The PDK used here is ASAP7 with modified .lib files: the timing, capacitance and power values were changed, while the .lef, .gds and wire RC files are unchanged. All results below are for the modified .lib, and differ from what the original PDK gives.

--- src/rtl/uart_rx.sv ---
// uart_rx: 8N1 UART receiver for the board-to-board switch/LED link.
//
// Two-flop synchronizer on rx, then a bit-timing FSM that checks the start
// bit at its midpoint and samples data and stop bits one bit-time apart.
//
// Ports:
//   clk          system clock, rising edge
//   reset        synchronous, active-high reset
//   rx           asynchronous serial input, idle high
//   data         last correctly framed byte
//   data_valid   one-cycle strobe, data was just updated
//   framing_err  one-cycle strobe, stop bit sampled 0
//   busy         high while a frame is in progress (any state but idle)
//   leds         display register, mirrors data
module uart_rx #(
   parameter int unsigned CLK_FREQ     = 50000000,
   parameter int unsigned BAUD_RATE    = 9600,
   parameter int unsigned CLKS_PER_BIT = CLK_FREQ / BAUD_RATE,
   parameter int unsigned HALF_BIT     = CLKS_PER_BIT / 2
) (
   input  logic       clk,
   input  logic       reset,
   input  logic       rx,
   output logic [7:0] data,
   output logic       data_valid,
   output logic       framing_err,
   output logic       busy,
   output logic [7:0] leds
);

   localparam int unsigned CntW = (CLKS_PER_BIT > 1) ? $clog2(CLKS_PER_BIT) : 1;
   localparam logic [CntW-1:0] CntBitEnd  = CntW'(CLKS_PER_BIT - 1);
   localparam logic [CntW-1:0] CntHalfEnd = CntW'(HALF_BIT - 1);

   typedef enum logic [2:0] {
      StIdle,
      StStart,
      StData,
      StStop,
      StBreak
   } state_e;

   logic            rx_meta_q, rx_s_q;
   logic [1:0]      fill_q;
   logic            armed_q, armed_d;
   state_e          state_q, state_d;
   logic [CntW-1:0] cnt_q, cnt_d;
   logic [2:0]      bit_idx_q, bit_idx_d;
   logic [7:0]      shift_q, shift_d;
   logic [7:0]      data_q, data_d;
   logic            dv_q, dv_d;
   logic            fe_q, fe_d;

   // Synchronizer. fill_q tracks when rx_s_q holds a real line sample rather
   // than its reset value.
   always_ff @(posedge clk) begin
      if (reset) begin
         rx_meta_q <= 1'b1;
         rx_s_q    <= 1'b1;
         fill_q    <= 2'b00;
      end else begin
         rx_meta_q <= rx;
         rx_s_q    <= rx_meta_q;
         fill_q    <= {fill_q[0], 1'b1};
      end
   end

   // A start is accepted only after the real line has been seen high since
   // reset, so a line caught low mid-frame by reset is not decoded.
   assign armed_d = armed_q | (fill_q[1] & rx_s_q);

   always_comb begin
      state_d   = state_q;
      cnt_d     = cnt_q;
      bit_idx_d = bit_idx_q;
      shift_d   = shift_q;
      data_d    = data_q;
      dv_d      = 1'b0;
      fe_d      = 1'b0;
      unique case (state_q)
         StIdle: begin
            cnt_d = '0;
            if (armed_q && !rx_s_q) state_d = StStart;
         end
         StStart: begin
            if (cnt_q == CntHalfEnd) begin
               cnt_d = '0;
               if (!rx_s_q) begin
                  state_d   = StData;
                  bit_idx_d = '0;
               end else begin
                  state_d = StIdle;  // glitch
               end
            end else begin
               cnt_d = cnt_q + 1'b1;
            end
         end
         StData: begin
            if (cnt_q == CntBitEnd) begin
               cnt_d     = '0;
               shift_d   = {rx_s_q, shift_q[7:1]};
               bit_idx_d = bit_idx_q + 3'd1;
               if (bit_idx_q == 3'd7) state_d = StStop;
            end else begin
               cnt_d = cnt_q + 1'b1;
            end
         end
         StStop: begin
            if (cnt_q == CntBitEnd) begin
               cnt_d = '0;
               if (rx_s_q) begin
                  data_d  = shift_q;
                  dv_d    = 1'b1;
                  state_d = StIdle;
               end else begin
                  fe_d    = 1'b1;
                  state_d = StBreak;
               end
            end else begin
               cnt_d = cnt_q + 1'b1;
            end
         end
         StBreak: begin
            cnt_d = '0;
            if (rx_s_q) state_d = StIdle;
         end
         default: state_d = StIdle;
      endcase
   end

   always_ff @(posedge clk) begin
      if (reset) begin
         armed_q   <= 1'b0;
         state_q   <= StIdle;
         cnt_q     <= '0;
         bit_idx_q <= '0;
         shift_q   <= '0;
         data_q    <= '0;
         dv_q      <= 1'b0;
         fe_q      <= 1'b0;
      end else begin
         armed_q   <= armed_d;
         state_q   <= state_d;
         cnt_q     <= cnt_d;
         bit_idx_q <= bit_idx_d;
         shift_q   <= shift_d;
         data_q    <= data_d;
         dv_q      <= dv_d;
         fe_q      <= fe_d;
      end
   end

   assign data        = data_q;
   assign leds        = data_q;
   assign data_valid  = dv_q;
   assign framing_err = fe_q;
   assign busy        = (state_q != StIdle);

endmodule

--- config.mk ---
export PLATFORM = asap7
export DESIGN_NAME = uart_rx
export DESIGN_NICKNAME = d
export VERILOG_FILES = /design/src/rtl/uart_rx.sv
export SDC_FILE = /design/constraint.sdc
export NUM_CORES = 1
export LEC_CHECK = 0
export BC_NLDM_LIB_FILES = /design/modified/asap7sc7p5t_AO_RVT_FF_nldm_211120.lib /design/modified/asap7sc7p5t_INVBUF_RVT_FF_nldm_220122.lib /design/modified/asap7sc7p5t_OA_RVT_FF_nldm_211120.lib /design/modified/asap7sc7p5t_SIMPLE_RVT_FF_nldm_211120.lib /design/modified/asap7sc7p5t_SEQ_RVT_FF_nldm_220123.lib
export BUFFER_PORTS_ARGS = -buffer_cell BUFx4_ASAP7_75t_R
export CAP_MARGIN = 30
export CELL_PAD_IN_SITES_DETAIL_PLACEMENT = 1
export CELL_PAD_IN_SITES_GLOBAL_PLACEMENT = 1
export CORE_MARGIN = 2
export CORE_UTILIZATION = 30
export CORNER = BC
export CTS_CLUSTER_DIAMETER = 10
export CTS_CLUSTER_SIZE = 10
export DETAILED_ROUTE_END_ITERATION = 8
export PLACE_DENSITY_LB_ADDON = 0.25
export SYNTH_ARGS = -nofsm -noshare
export SYNTH_HDL_FRONTEND = slang
export SYNTH_SLANG_ARGS = --single-unit
export TNS_END_PERCENT = 30
--- constraint.sdc ---
# times in ps, capacitances in fF
create_clock -name clk -period 177 [get_ports clk]
set_input_delay 8.85 -clock clk [delete_from_list [all_inputs] [get_ports clk]]
set_output_delay 8.85 -clock clk [all_outputs]
set_load 0.5 [all_outputs]
--- asap7_excerpts/config.mk ---
# Excerpt of asap7/config.mk
# A value set with ?= is a default, which the design's own settings replace.
export DONT_USE_CELLS          = *x1p*_ASAP7* *xp*_ASAP7*
export DONT_USE_CELLS          += SDF* ICG*
export IO_PLACER_H             ?= M4
export IO_PLACER_V             ?= M5
export PLACE_DENSITY ?= 0.60
export MIN_ROUTING_LAYER       ?= M2
export MIN_CLK_ROUTING_LAYER   ?= M4
export MAX_ROUTING_LAYER       ?= M7
--- asap7_excerpts/tech.lef ---
# Excerpt of asap7/lef/asap7_tech_1x_201209.lef
LAYER M2
  TYPE ROUTING ;
  DIRECTION HORIZONTAL ;
  WIDTH 0.018 ;
  PITCH 0.045 0.036 ;
END M2
LAYER M3
  TYPE ROUTING ;
  DIRECTION VERTICAL ;
  PITCH 0.036 ;
  WIDTH 0.018 ;
END M3
LAYER M4
  TYPE ROUTING ;
  DIRECTION HORIZONTAL ;
  PITCH 0.048 ;
  WIDTH 0.024 ;
END M4
LAYER M5
  TYPE ROUTING ;
  DIRECTION VERTICAL ;
  PITCH 0.048 ;
  WIDTH 0.024 ;
END M5
LAYER M6
  TYPE ROUTING ;
  DIRECTION HORIZONTAL ;
  PITCH 0.064 ;
  WIDTH 0.032 ;
END M6
LAYER M7
  TYPE ROUTING ;
  DIRECTION VERTICAL ;
  PITCH 0.064 ;
  WIDTH 0.032 ;
  TYPE ROUTING ;
  DIRECTION VERTICAL ;
END M7
# Excerpt of asap7/lef/asap7sc7p5t_28_R_1x_220121a.lef
SITE asap7sc7p5t
  CLASS CORE ;
  SIZE 0.054 BY 0.270 ;
END asap7sc7p5t
--- asap7_excerpts/setRC.tcl ---
# Excerpt of asap7/setRC.tcl
# Resistance in kohm and capacitance in fF, per um of wire. Final timing uses extracted values instead.
set_layer_rc -layer M2 -resistance 4.62311E-02 -capacitance 1.84542E-01
set_layer_rc -layer M3 -resistance 3.63251E-02 -capacitance 1.53955E-01
set_layer_rc -layer M4 -resistance 2.03083E-02 -capacitance 1.89434E-01
set_layer_rc -layer M5 -resistance 1.93005E-02 -capacitance 1.71593E-01
set_layer_rc -layer M6 -resistance 1.18619E-02 -capacitance 1.76146E-01
set_layer_rc -layer M7 -resistance 1.25311E-02 -capacitance 1.47030E-01
set_wire_rc -signal -resistance 3.23151E-02 -capacitance 1.73323E-01
set_wire_rc -clock -resistance 5.13971E-02 -capacitance 1.44549E-01
--- asap7_excerpts/modified/cells.lib ---
/* modified .lib (not the original values) */
/* Excerpt of the modified library that the flow read. Cells: for some kinds of gate, the type with
   the most instances after synthesis of the first run. Some cells of the worst setup path after
   layout of the first run are included. Some of that path's arcs have their delay table, with only
   the index points near the path's slews and loads. Further tables are examples, with their first
   few index points only. All files have the units and conditions of the first. Other cells,
   attributes and tables are omitted. */
/* /design/modified/asap7sc7p5t_AO_RVT_FF_nldm_211120.lib (modified) */
library (asap7sc7p5t_AO_RVT_FF_nldm_211120) {
  delay_model : table_lookup;
  capacitive_load_unit (1,ff);
  leakage_power_unit : "1pW";
  time_unit : "1ps";
  voltage_unit : "1V";
  nom_voltage : 0.77;
  lu_table_template (delay_template_7x7_x1) {
    variable_1 : input_net_transition;
    variable_2 : total_output_net_capacitance;
  }
  cell (AOI21x1_ASAP7_75t_R) {
    area : 0.11664;
    leakage_power () {
      value : 61.4024;
    }
    pin (Y) {
      direction : output;
      function : "(!A1 * !B) + (!A2 * !B)";
      timing () {
        related_pin : "A1";
        timing_sense : negative_unate;
        timing_type : combinational;
        cell_rise (delay_template_7x7_x1) {
          index_1 ("5, 10");
          index_2 ("0.36, 0.72, 1.44");
          values ( \
            "6.26655, 7.35459, 9.42769", \
            "7.25377, 8.46334, 10.5723" \
          );
        }
      }
    }
    pin (A1) {
      direction : input;
      capacitance : 0.967036;
    }
    pin (A2) {
      direction : input;
      capacitance : 0.850021;
    }
    pin (B) {
      direction : input;
      capacitance : 0.968464;
    }
  }
}
/* /design/modified/asap7sc7p5t_INVBUF_RVT_FF_nldm_220122.lib (modified) */
library (asap7sc7p5t_INVBUF_RVT_FF_nldm_211120) {
  lu_table_template (delay_template_7x7_x1) {
    variable_1 : input_net_transition;
    variable_2 : total_output_net_capacitance;
  }
  power_lut_template (power_template_7x7_x1) {
    variable_1 : input_transition_time;
    variable_2 : total_output_net_capacitance;
  }
  cell (BUFx2_ASAP7_75t_R) {
    area : 0.0729;
    leakage_power () {
      value : 63.4944;
    }
    pin (Y) {
      direction : output;
      function : "A";
      timing () {
        related_pin : "A";
        timing_sense : positive_unate;
        timing_type : combinational;
        cell_rise (delay_template_7x7_x1) {
          index_1 ("5, 10");
          index_2 ("1.44, 2.88");
          values ( \
            "10.2664, 12.1166", \
            "11.5, 13.3455" \
          );
        }
      }
      internal_power () {
        related_pin : "A";
        rise_power (power_template_7x7_x1) {
          index_1 ("5, 10, 20");
          index_2 ("1.44, 2.88");
          values ( \
            "0.28614, 0.299198", \
            "0.277575, 0.288945", \
            "0.270303, 0.278247" \
          );
        }
      }
    }
    pin (A) {
      direction : input;
      capacitance : 0.473174;
    }
  }
  cell (INVx1_ASAP7_75t_R) {
    area : 0.04374;
    leakage_power () {
      value : 17.2866;
    }
    pin (Y) {
      direction : output;
      function : "!A";
      timing () {
        related_pin : "A";
        timing_sense : negative_unate;
        timing_type : combinational;
        cell_rise (delay_template_7x7_x1) {
          index_1 ("5, 10");
          index_2 ("0.72, 1.44");
          values ( \
            "3.50068, 4.83177", \
            "4.49689, 5.96524" \
          );
        }
      }
    }
    pin (A) {
      direction : input;
      capacitance : 0.587996;
    }
  }
}
/* /design/modified/asap7sc7p5t_OA_RVT_FF_nldm_211120.lib (modified) */
library (asap7sc7p5t_OA_RVT_FF_nldm_211120) {
  lu_table_template (delay_template_7x7_x1) {
    variable_1 : input_net_transition;
    variable_2 : total_output_net_capacitance;
  }
  cell (OA211x2_ASAP7_75t_R) {
    area : 0.11664;
    leakage_power () {
      value : 46.1454;
    }
    pin (Y) {
      direction : output;
      function : "(A1 * B * C) + (A2 * B * C)";
      timing () {
        related_pin : "A2";
        timing_sense : positive_unate;
        timing_type : combinational;
        cell_fall (delay_template_7x7_x1) {
          index_1 ("5, 10");
          index_2 ("5.76, 11.52");
          values ( \
            "25.1641, 31.713", \
            "26.261, 32.8206" \
          );
        }
      }
    }
    pin (A1) {
      direction : input;
      capacitance : 0.459991;
    }
    pin (A2) {
      direction : input;
      capacitance : 0.484856;
    }
    pin (B) {
      direction : input;
      capacitance : 0.371464;
    }
    pin (C) {
      direction : input;
      capacitance : 0.380172;
    }
  }
}
/* /design/modified/asap7sc7p5t_SIMPLE_RVT_FF_nldm_211120.lib (modified) */
library (asap7sc7p5t_SIMPLE_RVT_FF_nldm_250407) {
  lu_table_template (delay_template_7x7) {
    variable_1 : input_net_transition;
    variable_2 : total_output_net_capacitance;
  }
  power_lut_template (power_template_7x7) {
    variable_1 : input_transition_time;
    variable_2 : total_output_net_capacitance;
  }
  cell (AND2x2_ASAP7_75t_R) {
    area : 0.08748;
    pin (Y) {
      direction : output;
      function : "(A * B)";
      timing () {
        related_pin : "A";
        timing_sense : positive_unate;
        timing_type : combinational;
        cell_fall (delay_template_7x7) {
          index_1 ("10, 20, 40, 80");
          index_2 ("1.44, 2.88");
          values ( \
            "14.8408, 16.8715", \
            "17.8341, 19.8658", \
            "22.5734, 24.6947", \
            "29.286, 31.5843" \
          );
        }
      }
    }
    pin (A) {
      direction : input;
      capacitance : 0.593803;
    }
    pin (B) {
      direction : input;
      capacitance : 0.605862;
    }
  }
  cell (AND3x1_ASAP7_75t_R) {
    area : 0.08748;
    cell_leakage_power : 54.81;
    leakage_power () {
      value : 54.81;
    }
    pin (Y) {
      direction : output;
      function : "(A * B * C)";
    }
    pin (A) {
      direction : input;
      capacitance : 0.685988;
    }
    pin (B) {
      direction : input;
      capacitance : 0.643069;
    }
    pin (C) {
      direction : input;
      capacitance : 0.677688;
    }
  }
  cell (NAND2x1_ASAP7_75t_R) {
    area : 0.08748;
    cell_leakage_power : 29.2091;
    leakage_power () {
      value : 29.2091;
    }
    pin (Y) {
      direction : output;
      function : "(!A) + (!B)";
      timing () {
        related_pin : "A";
        timing_sense : negative_unate;
        timing_type : combinational;
        cell_rise (delay_template_7x7) {
          index_1 ("5, 10, 20");
          index_2 ("0.72, 1.44, 2.88");
          values ( \
            "8.14269, 10.2451, 14.3318", \
            "9.86368, 11.9786, 16.0931", \
            "12.909, 15.4254, 19.7022" \
          );
        }
      }
      internal_power () {
        related_pin : "B";
        rise_power (power_template_7x7) {
          index_1 ("5, 10, 20");
          index_2 ("0.72, 1.44");
          values ( \
            "0.251222, 0.274667", \
            "0.22913, 0.24947", \
            "0.221319, 0.233488" \
          );
        }
      }
    }
    pin (A) {
      direction : input;
      capacitance : 0.960292;
    }
    pin (B) {
      direction : input;
      capacitance : 0.961689;
    }
  }
  cell (NOR2x1_ASAP7_75t_R) {
    area : 0.08748;
    cell_leakage_power : 21.1015;
    leakage_power () {
      value : 21.1015;
    }
    pin (Y) {
      direction : output;
      function : "(!A * !B)";
      timing () {
        related_pin : "A";
        timing_sense : negative_unate;
        timing_type : combinational;
        cell_rise (delay_template_7x7) {
          index_1 ("5, 10, 20");
          index_2 ("0.72, 1.44, 2.88");
          values ( \
            "4.46188, 5.70414, 8.13384", \
            "5.26333, 6.54524, 8.9871", \
            "6.29585, 7.82425, 10.5375" \
          );
        }
      }
    }
    pin (A) {
      direction : input;
      capacitance : 0.926024;
    }
    pin (B) {
      direction : input;
      capacitance : 0.938561;
    }
  }
  cell (OR3x1_ASAP7_75t_R) {
    area : 0.08748;
    cell_leakage_power : 49.5086;
    leakage_power () {
      value : 49.5086;
    }
    pin (Y) {
      direction : output;
      function : "(A) + (B) + (C)";
    }
    pin (A) {
      direction : input;
      capacitance : 0.607936;
    }
    pin (B) {
      direction : input;
      capacitance : 0.570264;
    }
    pin (C) {
      direction : input;
      capacitance : 0.601029;
    }
  }
  cell (OR4x1_ASAP7_75t_R) {
    area : 0.10206;
    pin (Y) {
      direction : output;
      function : "(A) + (B) + (C) + (D)";
      timing () {
        related_pin : "B";
        timing_sense : positive_unate;
        timing_type : combinational;
        cell_fall (delay_template_7x7) {
          index_1 ("10, 20, 40");
          index_2 ("0.72, 1.44");
          values ( \
            "19.2549, 21.4978", \
            "20.9244, 23.1617", \
            "23.9274, 26.2517" \
          );
        }
      }
    }
    pin (A) {
      direction : input;
      capacitance : 0.610945;
    }
    pin (B) {
      direction : input;
      capacitance : 0.57069;
    }
    pin (C) {
      direction : input;
      capacitance : 0.569471;
    }
    pin (D) {
      direction : input;
      capacitance : 0.586312;
    }
  }
  cell (XNOR2x2_ASAP7_75t_R) {
    area : 0.16038;
    cell_leakage_power : 123.492;
    leakage_power () {
      value : 123.492;
    }
    pin (Y) {
      direction : output;
      function : "(A * B) + (!A * !B)";
      timing () {
        related_pin : "A";
        timing_sense : non_unate;
        timing_type : combinational;
        cell_rise (delay_template_7x7) {
          index_1 ("5, 10");
          index_2 ("1.44, 2.88, 5.76");
          values ( \
            "21.9794, 24.3829, 28.6979", \
            "23.2041, 25.6133, 29.924" \
          );
        }
      }
    }
    pin (A) {
      direction : input;
      capacitance : 0.887437;
    }
    pin (B) {
      direction : input;
      capacitance : 0.831759;
    }
  }
}
/* /design/modified/asap7sc7p5t_SEQ_RVT_FF_nldm_220123.lib (modified) */
library (asap7sc7p5t_SEQ_RVT_FF_nldm_220123) {
  lu_table_template (delay_template_7x7) {
    variable_1 : input_net_transition;
    variable_2 : total_output_net_capacitance;
  }
  power_lut_template (passive_power_template_7x1) {
    variable_1 : input_transition_time;
  }
  cell (DFFHQNx1_ASAP7_75t_R) {
    area : 0.2916;
    leakage_power () {
      value : 125.079;
    }
    pin (QN) {
      direction : output;
      function : "IQN";
      timing () {
        related_pin : "CLK";
        timing_sense : non_unate;
        timing_type : rising_edge;
        cell_fall (delay_template_7x7) {
          index_1 ("20, 40, 80");
          index_2 ("0.72, 1.44, 2.88, 5.76");
          values ( \
            "29.898, 32.8271, 37.56, 44.8268", \
            "33.1224, 36.0425, 40.7743, 48.0409", \
            "37.3625, 40.2851, 45.0143, 52.2874" \
          );
        }
      }
    }
    pin (CLK) {
      direction : input;
      capacitance : 0.563771;
      internal_power () {
        when : "(!D * !QN)";
        fall_power (passive_power_template_7x1) {
          index_1 ("5, 10, 20");
          values ( \
            "1.00002, 0.991943, 0.984759" \
          );
        }
      }
    }
    pin (D) {
      direction : input;
      capacitance : 0.671058;
    }
    ff (IQN,IQNN) {
      clocked_on : "CLK";
      next_state : "!D";
    }
  }
}
# results with the modified .lib
==> Use of the excerpt's cells after synthesis of the first run <==
{ "synth_cells_by_type": {"columns": ["cell_type", "count", "area_um2"], "rows": [
  ["DFFHQNx1", 42, 12.247],
  ["INVx1", 37, 1.618],
  ["BUFx2", 33, 2.406],
  ["NAND2x1", 26, 2.274],
  ["OA211x2", 19, 2.216],
  ["AND3x1", 13, 1.137],
  ["OR3x1", 13, 1.137],
  ["OR4x1", 6, 0.612],
  ["NOR2x1", 6, 0.525],
  ["AND2x2", 5, 0.437],
  ["AOI21x1", 3, 0.350],
  ["XNOR2x2", 2, 0.321],
  ["types not in the excerpt (15)", 36, 4.126],
  ["all cells", 241, 29.408]
]} }

==> Worst setup path after layout of the first run, arc by arc <==
Extracted parasitics: loads include the wires, and delays are computed at the effective capacitance, not at the whole load.
{ "layout_path_start": {"kind": "reg-to-reg", "launch_clock_arrival_ps": 32.2} }
{ "layout_arcs": {"columns": ["cell_type", "arc", "edges", "wire_delay_in_ps", "input_transition_ps", "load_fF", "cell_delay_ps", "t_out_ps"], "rows": [
  ["DFFHQNx1", "CLK to QN", "rise to fall", 0.0, 25.6, 2.58, 37.4, 69.6],
  ["OR4x1", "B to Y", "fall to fall", 0.2, 19.4, 0.81, 21.1, 90.9],
  ["OR4x1", "D to Y", "fall to fall", 0.1, 8.0, 2.08, 24.0, 115.0],
  ["OR3x4", "C to Y", "fall to fall", 0.2, 13.6, 0.60, 25.8, 140.9],
  ["OA21x2", "B to Y", "fall to fall", 0.0, 8.5, 0.76, 10.7, 151.7],
  ["OA211x2", "A2 to Y", "fall to fall", 0.1, 5.4, 10.94, 29.2, 181.0],
  ["AND2x2", "A to Y", "fall to fall", 3.8, 34.2, 0.71, 20.1, 205.0]
]} }
{ "layout_capture": {"t_arrival_ps": 205.0, "t_required_ps": 210.8, "slack_ps": 5.8} }

# results with the modified .lib
==> results of run 1 <==
==> flip-flops by register name (all words and copies together), names as in the netlist, 2 cells and up <==
signal and flops:
shift_q 8, data 8, cnt_q 13, state_q 3, bit_idx_q 3, fill_q 2
==> final cells by class <==
| cell class | instances | share of cell area |
|---|---|---|
| multi-input cells | 125 | 0.382 |
| clock buffers | 6 | 0.0134 |
| inverters | 37 | 0.0480 |
| flip-flops and latches | 42 | 0.363 |
| well taps | 72 | 0.0623 |
| repair buffers | 45 | 0.125 |
| clock inverters | 2 | 0.00563 |
==> cells by family (layout without fill, tap and decap cells) <==
family	Yosys count	after routing	synth area share
flops	42	42	0.416
simple gates	81	81	0.252
buf+inv	74	90	0.151
xor+xnor	5	5	0.0278
compound gates	39	39	0.153
==> power breakdown <==
part,switching (W),internal (W),total [W],leakage [nW]
clock network,0.000128,0.0000735,0.000202,0.284
logic,0.0000820,0.000113,0.000195,9.64
registers,0.00000691,0.000512,0.000519,5.68
==> worst max path at each step <==
stage                     slack [ps]         end  startpoint  depth (start not counted)
after global routing               2  state_q[2]    cnt_q[4]                          5
final                              6   cnt_q[12]    cnt_q[1]                          6
after floorplan                   -2     data[5]    cnt_q[0]                          8
after CTS                          7  state_q[0]    cnt_q[4]                          5
after global placement             7    cnt_q[8]    cnt_q[1]                          6
after detailed placement           7    cnt_q[3]    cnt_q[1]                          6
==> layer usage <==
layer,part of all wire,track usage
M4,0.040,0.0118
M6,0,0
M5,0.017,0.00977
M2,0.46,0.0780
M7,0,0
M3,0.48,0.0684
==> synthesized netlist by cell type (2+ instances only) <==
| master | n |
|---|---|
| OAI21x1 | 5 |
| AND3x1 | 13 |
| INVx1 | 37 |
| NAND2x1 | 26 |
| DFFHQNx1 | 42 |
| OR4x1 | 6 |
| BUFx2 | 33 |
| OA211x2 | 19 |
| OA21x2 | 5 |
| OR2x2 | 4 |
| OR3x1 | 13 |
| AO21x1 | 3 |
| AOI21x1 | 3 |
| XOR2x2 | 2 |
| XNOR2x2 | 2 |
| AND2x2 | 5 |
| NOR2x1 | 6 |
| BUFx3 | 3 |
| OR5x1 | 6 |
==> stage by stage <==
| stage | std cells | setup TNS [ps] | instance area [sq um] | total power, W | worst slack [ps] |
|---|---|---|---|---|---|
| after floorplan | 241 | -5.57 | 29.8 | 0.000702 | -1.86 |
| after global placement | 316 | 0 | 32.7 | 0.000729 | 6.93 |
| after detailed placement | 316 | 0 | 32.7 | 0.000730 | 6.73 |
| after CTS | 329 | 0 | 33.7 | 0.000921 | 7.05 |
| after global routing | 329 | 0 | 33.7 | 0.000943 | 2.48 |
| final | 329 | 0 | 33.7 | 0.000915 | 5.77 |
==> cells in the final DEF (no fill, tap or decap), types with 2 or more instances in the layout <==
master,instances
AO21x1,3
DFFHQNx1,42
BUFx3,19
OR4x1,6
NOR2x1,6
OA211x2,19
OAI21x1,5
OR3x1,13
XOR2x2,2
XNOR2x2,2
OR2x2,4
OR5x1,6
BUFx2,10
AND3x1,13
AND2x2,5
BUFx4,21
INVx1,37
OA21x2,5
AOI21x1,3
NAND2x1,24
NAND2x2,2
==> timing repair <==
action / in CTS / in global routing
resized for setup: 0 / 1
hold buffers: 5 / 0
hold endpoints to repair: 9 / 0
endpoints found under the setup margin: 0 / 1
==> worst max-delay path, stage by stage, from the launching register on <==
cell and delay [ps]:
DFFHQNx1 37, OR4x1 21, OR4x1 24, OR3x4 26
OA21x2 11, OA211x2 29, AND2x2 20
==> metrics.md, run 1 <==
| Metric | Value |
|---|---|
| Worst-case clock buffer depth | 2 |
| Fill count | 568 |
| Critical path arrival | 205 ps |
| Wire length on M3 | 251 um |
| Total GRT Usage | 0.0346 |
| CTS tree | built |
| Mapped Cells | 241 |
| Max Cap Viol | 0 |
| Async SR Flop Fraction | 0 |
| Hold Path End | rx_meta_q |
| Clock sink count | 42 |
| Initial core utilization | 0.308 |
| Share of cells above drive strength 1 | 0.370 |
| DRT Pass-1 Iters | 4 |
| Cell taking the most area after synthesis | DFFHQNx1 |
| Final setup fails | 0 |
| Worst R2R Setup Slack | about 5.8 ps |
| Share of the synthesized area in the top cell type | 0.416 |
| H-tree depth | 2 |
| Wl on M2 | 243 um |
| R2R Path End | cnt_q[12] |
| DR vias/cell | ~5.8 |
| Mean Syn Cell Area | 0.122 sq um |
| Hold path cells | 4 |
| Mapped Nets | 244 |
| HP Class | input port to flip-flop |
| Worst hold slack | 7.79 ps |
| WL M4 | 21 um |
| Total congestion overflow | 0 |
| Cell variety after synth | 27 |
| Critical path class | flip-flop to flip-flop |
| Largest net degree at the start of global routing | 23 |
| Slew margin rel. | 0.885 |
| DRT antenna net count | 0 |
| N_diodes | 0 |
| Combined area of the multi-input logic cells | 12.9 sq um |
| Final core occ | 0.353 |
| Worst Tran Pin Value | 36.7 ps |
| Register area share after synthesis | 0.416 |
| Status | finished, final reports clean |
| Detailed Place HPWL | 392 um |
| RR Startpoint | cnt_q[1] |
| Cell area after synthesis | 29.4 sq um |
| Max Clk Rate | 5.84 GHz |
| WL final | 525 um |
| Post-synth top flop | DFFHQNx1 |
| Syn. warnings | 1 |
| Max Slew Vio Count | 0 |
| Worst skew pair latency | 32 ps |
| RSZ-0062 raised after global routing | no |
| P_leak | 15.6 nW |
| Register Area | 12.2 sq um |
| Synth top area cells | DFFHQNx1 42%, BUFx2 8.2%, NAND2x1 7.7% |
| Final net count | 259 |
| Routed wire per std cell | 1.60 um |
| First-pass GRT wire length | 885 um |
| #FFs+latches synth | 42 |
| 1st-iter DRT viols | 63 |
| VDD IR max | 5.08 mV |
| CTS Root Cell | BUFx2 |
| Vias | about 1900 |
| Final min period | approximately 170 ps |
| Die area | just under 200 sq um |
| CP Launch Type | flip-flop |
| Vias in the first global route | between 1500 and 2000 |
| Req. time, crit path | approximately 210 ps |
| Die Width | approximately 14 um |
| Worst Reg2Reg Path Length in Cells | 6 |
| Crit path max fanout | 13 |
| Area grow syn2layout | 14.6% |
| Setup Skew | 4.01 ps |
| Final hold vios | 0 |
| Final period utilization | 0.967 |
| Setup bufs post-CTS | 0 |
| Power per cell area | roughly 27000 nW/um^2 |
| Placer Congestion | 0.540 |
| Endpoint type of the worst setup path | flip-flop |
| Clock-pin slew on the worst setup and hold paths | 26 ps |
| Port Buffers | 21 |
| Die height | 13.9 um |
| # DRC | 0 |
| Num CTS Buffers | 5 |
| Rows | 36 |
| Boundary Pins | 22 |
| Hold_sp | rx |
| Core area | 95.5 sq um |
Power figures use the tool's default switching activity.
==> run 2, diff against run 1 <==
Settings changed: PLACE_DENSITY_LB_ADDON 0.25 to 0.1.
# results with the modified .lib
==> run 2 against run 1 <==
Core utilization hardly changed. Sequential power hardly changed. Worst setup slack better by 0.38 ps. Non-clock buffer count stayed put. Routed wire length is 2.7% higher. Combinational power hardly changed. Sequential share of layout area hardly changed. Die area stayed put. Clock skew is 1.2 ps lower. Register-to-register slack hardly changed. Hold slack worse by 0.11 ps.
==> metrics.md, run 2 (synthesized netlist as in run 1, its figures left out) <==
| Metric | Value |
|---|---|
| Top reg by flops | cnt_q |
| Endpoint type of the worst setup path | flip-flop |
| DRT antenna net count | 0 |
| Final period utilization | 0.965 |
| Die Width | 13.9 um |
| HP Class | input port to flip-flop |
| Wl on M2 | 251 um |
| CTS Root Cell | BUFx2 |
| CTS tree | built |
| Routed wire per std cell | approximately 1.6 um |
| Clock-pin slew on the worst setup and hold paths | ~25 ps |
| Die height | 13.9 um |
| Setup bufs post-CTS | 0 |
| H-tree depth | 2 |
| Area grow syn2layout | 14.4% |
| Status | finished, final reports clean |
| Setup Skew | ~2.9 ps |
| Initial core utilization | 0.308 |
| Final setup fails | 0 |
| Vias | 1864 |
| Worst skew pair latency | 32 ps |
| Clock sink count | 42 |
| CP Launch Type | flip-flop |
| RSZ-0062 raised after global routing | no |
| Final min period | between 150 and 200 ps |
| Final WS setup | 6.14 ps |
| First-pass GRT wire length | 902 um |
| Req. time, crit path | around 210 ps |
| Total congestion overflow | 0 |
| Slew margin rel. | 0.886 |
| Detailed Place HPWL | about 400 um |
| Final TNS setup | 0 ps |
| Slowest stage delay, CP | about 37 ps |
| Pre-CTS WS | 4.32 ps |
| Vias in the first global route | 1905 |
| Crit-path cells | OR4x1 > OR4x1 > OR3x4 > OA21x2 > OA211x2 > AND2x2 |
| Total chip power | between 0.0009 and 0.001 W |
| Crit path max fanout | 13 |
| Final core occ | 0.352 |
| P_leak | 15.6 nW |
| Max Cap Viol | 0 |
| WL final | 539 um |
| Boundary Pins | 22 |
| Flip-flop count of the largest register after layout | 13 |
| N_diodes | 0 |
| Critical path arrival | about 200 ps |
| # DRC | 0 |
| Worst-case clock buffer depth | 2 |
| DR vias/cell | about 5.7 |
| Worst Tran Pin Value | 36.6 ps |
| Most Frequent Cell on Critical Path | OR4x1 |
| 1st-iter DRT viols | between 40 and 50 |
| Share of cells above drive strength 1 | 0.370 |
| Critical path buffer and inverter count | 0 |
| Final hold vios | 0 |
| Core area | 95.5 sq um |
| Max Clk Rate | 5.85 GHz |
| VDD IR max | 5.09 mV |
| WL M4 | between 15 and 20 um |
| Port Buffers | 21 |
| Commonest non-fill, non-tap cell in the layout | DFFHQNx1 |
| Power per cell area | ~27000 nW/um^2 |
| Total GRT Usage | 0.0354 |
| Largest net degree at the start of global routing | 23 |
| Rows | 36 |
| Die area | 193 sq um |
| Critical path class | flip-flop to flip-flop |
| Num CTS Buffers | 5 |
| Placer Congestion | between 0.5 and 0.6 |
| DRT Pass-1 Iters | 4 |
| Max Slew Vio Count | 0 |
| Final net count | approximately 260 |
| Top delay family on crit path | simple AND/OR/NAND/NOR gates |
| Most frequent cells in the layout | 42 x DFFHQNx1, 37 x INVx1, 24 x NAND2x1 |
| Slowest CP cell | DFFHQNx1 |
| Wire length on M3 | 258 um |
[run 2: changes by cell type in the layout (fill, tap and decap cells not counted)]
cell	delta
BUFx3	-1
INVx5	+1
INVx6	-1
INVx2	+1
[run 2: final timing paths]
check	startpoint	to	slack [ps]	cells after the start
hold / removal	rx	rx_meta_q	8	4
setup / recovery	cnt_q[1]	cnt_q[8]	6	6
setup reg to reg	cnt_q[1]	cnt_q[8]	6	6
hold reg to reg	fill_q[0]	fill_q[1]	25	1
[run 2: tightest hold or removal path, cell delays in order]
cell	delay, ps
BUFx2	8
BUFx4	13
BUFx2	9
OR2x2	11
[run 2: area by class of cell]
type	instances	area (sq um)
clock buffers	5	0.365
clock inverters	3	0.233
fillers	577	61.9
inverters	37	1.62
multi-input cells	125	12.9
flip-flops and latches	42	12.2
well taps	72	2.10
repair buffers	45	4.23
[run 2: timing repair]
action,CTS,global route
hold buffers,5,0
endpoints found under the setup margin,0,2
gates resized for setup,0,1
endpoints found under the hold margin,8,0
[run 2: where the power goes]
group          internal (W)  leakage, nW  switching, W
Clock             0.0000618        0.245      0.000130
Combinational      0.000112         9.64     0.0000796
Sequential         0.000512         5.68    0.00000823
Total              0.000686         15.6      0.000218
[run 2: metal layers]
| metal | GRT usage | part of all wire | vias to the layer above |
|---|---|---|---|
| M7 | 0 | 0 | - |
| M6 | 0 | 0 | 0 |
| M5 | 0.00873 | 0.019 | 2 |
| M4 | 0.0116 | 0.033 | 16 |
| M3 | 0.0707 | 0.48 | 43 |
| M2 | 0.0805 | 0.47 | 1006 |
| M1 | - | - | 797 |
[run 2: through the flow]
step / hold slack, ps / cells / area [sq um]
5_1_grt: 5.32 / 329 / 33.7
3_5_place_dp: 22.6 / 316 / 32.7
4_1_cts: 6.86 / 329 / 33.6
6_report: 7.68 / 329 / 33.7
3_3_place_gp: 22.5 / 316 / 32.7
2_1_floorplan: 12.0 / 241 / 29.8
==> run 3, diff against run 2 <==
Settings changed: RECOVER_POWER set to 100.
# results with the modified .lib
==> run 3 against run 2 <==
Sequential cell count stayed put. Via count is 0.59% higher. Sequential power hardly changed. Count of clock-buffer cells in the layout stayed put. Critical endpoint unchanged.
==> metrics.md, run 3 (synthesized netlist as in run 1, its figures left out) <==
| Metric | Value |
|---|---|
| Die height | 13.9 um |
| Routed wire per std cell | 1.64 um |
| Register Area | 12.2 sq um |
| VDD IR max | 5.09 mV |
| Status | finished, final reports clean |
| H-tree depth | 2 |
| First-pass GRT wire length | 902 um |
| Vias in the first global route | ~1900 |
| R2R Path End | cnt_q[8] |
| Core area | approximately 96 sq um |
| Top reg by flops | cnt_q |
| Final min period | 171 ps |
| Die area | 193 sq um |
| Rows | 36 |
| Worst R2R Setup Slack | 6 ps |
| Pre-CTS WS | 4.32 ps |
| Vias | 1875 |
| Detailed Place HPWL | ~400 um |
| Hold_sp | rx |
| Worst Tran Pin Value | 38.4 ps |
| CTS tree | built |
| Fill count | 576 |
| Combined area of the multi-input logic cells | approximately 13 sq um |
| Clock sink count | 42 |
| Hold Path End | rx_meta_q |
| Power per cell area | 26900 nW/um^2 |
| Setup Skew | 2.85 ps |
| Final TNS setup | 0 ps |
| Clock-pin slew on the worst setup and hold paths | about 25 ps |
| Final net count | between 200 and 300 |
| Endpoint type of the worst setup path | flip-flop |
| Die Width | 13.9 um |
| Most frequent cells in the layout | 42 x DFFHQNx1, 37 x INVx1, 24 x NAND2x1 |
| Total GRT Usage | 0.0354 |
| GR Util M4 | 0.0116 |
| Initial core utilization | 0.308 |
| Share of cells above drive strength 1 | 0.370 |
| Final setup fails | 0 |
| DRT antenna net count | 0 |
| WL final | 539 um |
| Worst Reg2Reg Path Length in Cells | 6 |
| CP Launch Type | flip-flop |
| Crit path max fanout | 13 |
| Final hold vios | 0 |
| GRT M3 Usage | 0.0707 |
| Gr busiest metal | M2 |
| 1st-iter DRT viols | 41 |
| Max Clk Rate | 5.85 GHz |
| Critical path arrival | 203 ps |
| RSZ-0062 raised after global routing | no |
| Worst skew pair latency | 32 ps |
| Area grow syn2layout | 14.3% |
| DRT Pass-1 Iters | 4 |
| P_leak | ~15 nW |
| Largest net degree at the start of global routing | 23 |
| Final period utilization | 0.965 |
| Final WS setup | ~6.1 ps |
| DR vias/cell | ~5.7 |
| Max Slew Vio Count | 0 |
| CTS Root Cell | BUFx2 |
| GR Util M2 | 0.0805 |
| Placer Congestion | slightly above 0.5 |
| Total congestion overflow | 0 |
| Max Cap Viol | 0 |
| Port Buffers | 21 |
| Num CTS Buffers | 5 |
| Worst-case clock buffer depth | 2 |
| Req. time, crit path | 209 ps |
| Boundary Pins | 22 |
| Hold path cells | 4 |
| Critical path class | flip-flop to flip-flop |
| Slew margin rel. | 0.880 |
| RR Startpoint | cnt_q[1] |
| HP Class | input port to flip-flop |
| N_diodes | 0 |
| Flip-flop count of the largest register after layout | 13 |
| # DRC | 0 |
| Commonest non-fill, non-tap cell in the layout | DFFHQNx1 |
[run 3: cell count changes in the layout (fill, tap and decap cells not counted)]
cell   previous run  this run
BUFx3            18        15
BUFx2            10        13
[run 3: worst max-delay path by stage]
| stage | startpoint | to | slack (ps) | depth (start not counted) |
|---|---|---|---|---|
| floorplan | cnt_q[0] | data[5] | -2 | 8 |
| global placement | cnt_q[0] | state_q[2] | 5 | 5 |
| detailed placement | cnt_q[0] | state_q[2] | 4 | 5 |
| CTS | cnt_q[0] | state_q[2] | 5 | 5 |
| finish | cnt_q[1] | cnt_q[8] | 6 | 6 |
| global route | cnt_q[0] | state_q[2] | 2 | 5 |
[run 3: critical path, stage by stage (launching register included)]
cell	delay, ps
DFFHQNx1	37
OR4x1	21
OR4x1	24
OR3x4	26
OA21x2	11
OA211x2	29
AND2x2	20
[run 3: what timing repair did]
action / 4_1_cts / 5_1_grt
endpoints found under the setup margin: 0 / 2
setup buffers: 0 / 0
hold endpoints to repair: 8 / 0
hold buffers: 5 / 0
resized for setup: 0 / 1
[run 3: report_power, final]
group          internal, W  switching (W)  total, W
sequential        0.000512     0.00000823  0.000520
clock            0.0000618       0.000130  0.000192
combinational     0.000112      0.0000797  0.000192
[run 3: routing by layer]
layer,up-vias,wire length (um)
M6,0,0
M3,46,259
M4,16,19
M7,-,0
M1,797,-
M2,1014,250
M5,2,10
[run 3: cell type report]
type | count | share of cell area
Clock buffer | 5 | 0.0108
Clock inverter | 3 | 0.00694
Inverter | 37 | 0.0482
Multi-Input combinational cell | 125 | 0.383
Sequential cell | 42 | 0.364
Tap cell | 72 | 0.0625
Timing Repair Buffer | 45 | 0.125
[run 3: metrics by stage]
| step | hold slack, ps | area, sq um | cells | util | total power, W |
|---|---|---|---|---|---|
| floorplan | 12.0 | 29.8 | 241 | - | 0.000702 |
| global placement | 22.5 | 32.7 | 316 | 0.342 | 0.000731 |
| detailed placement | 22.6 | 32.7 | 316 | 0.342 | 0.000730 |
| CTS | 6.86 | 33.6 | 329 | 0.352 | 0.000912 |
| global route | 5.32 | 33.6 | 329 | 0.352 | 0.000934 |
| finish | 7.68 | 33.6 | 329 | 0.352 | 0.000904 |
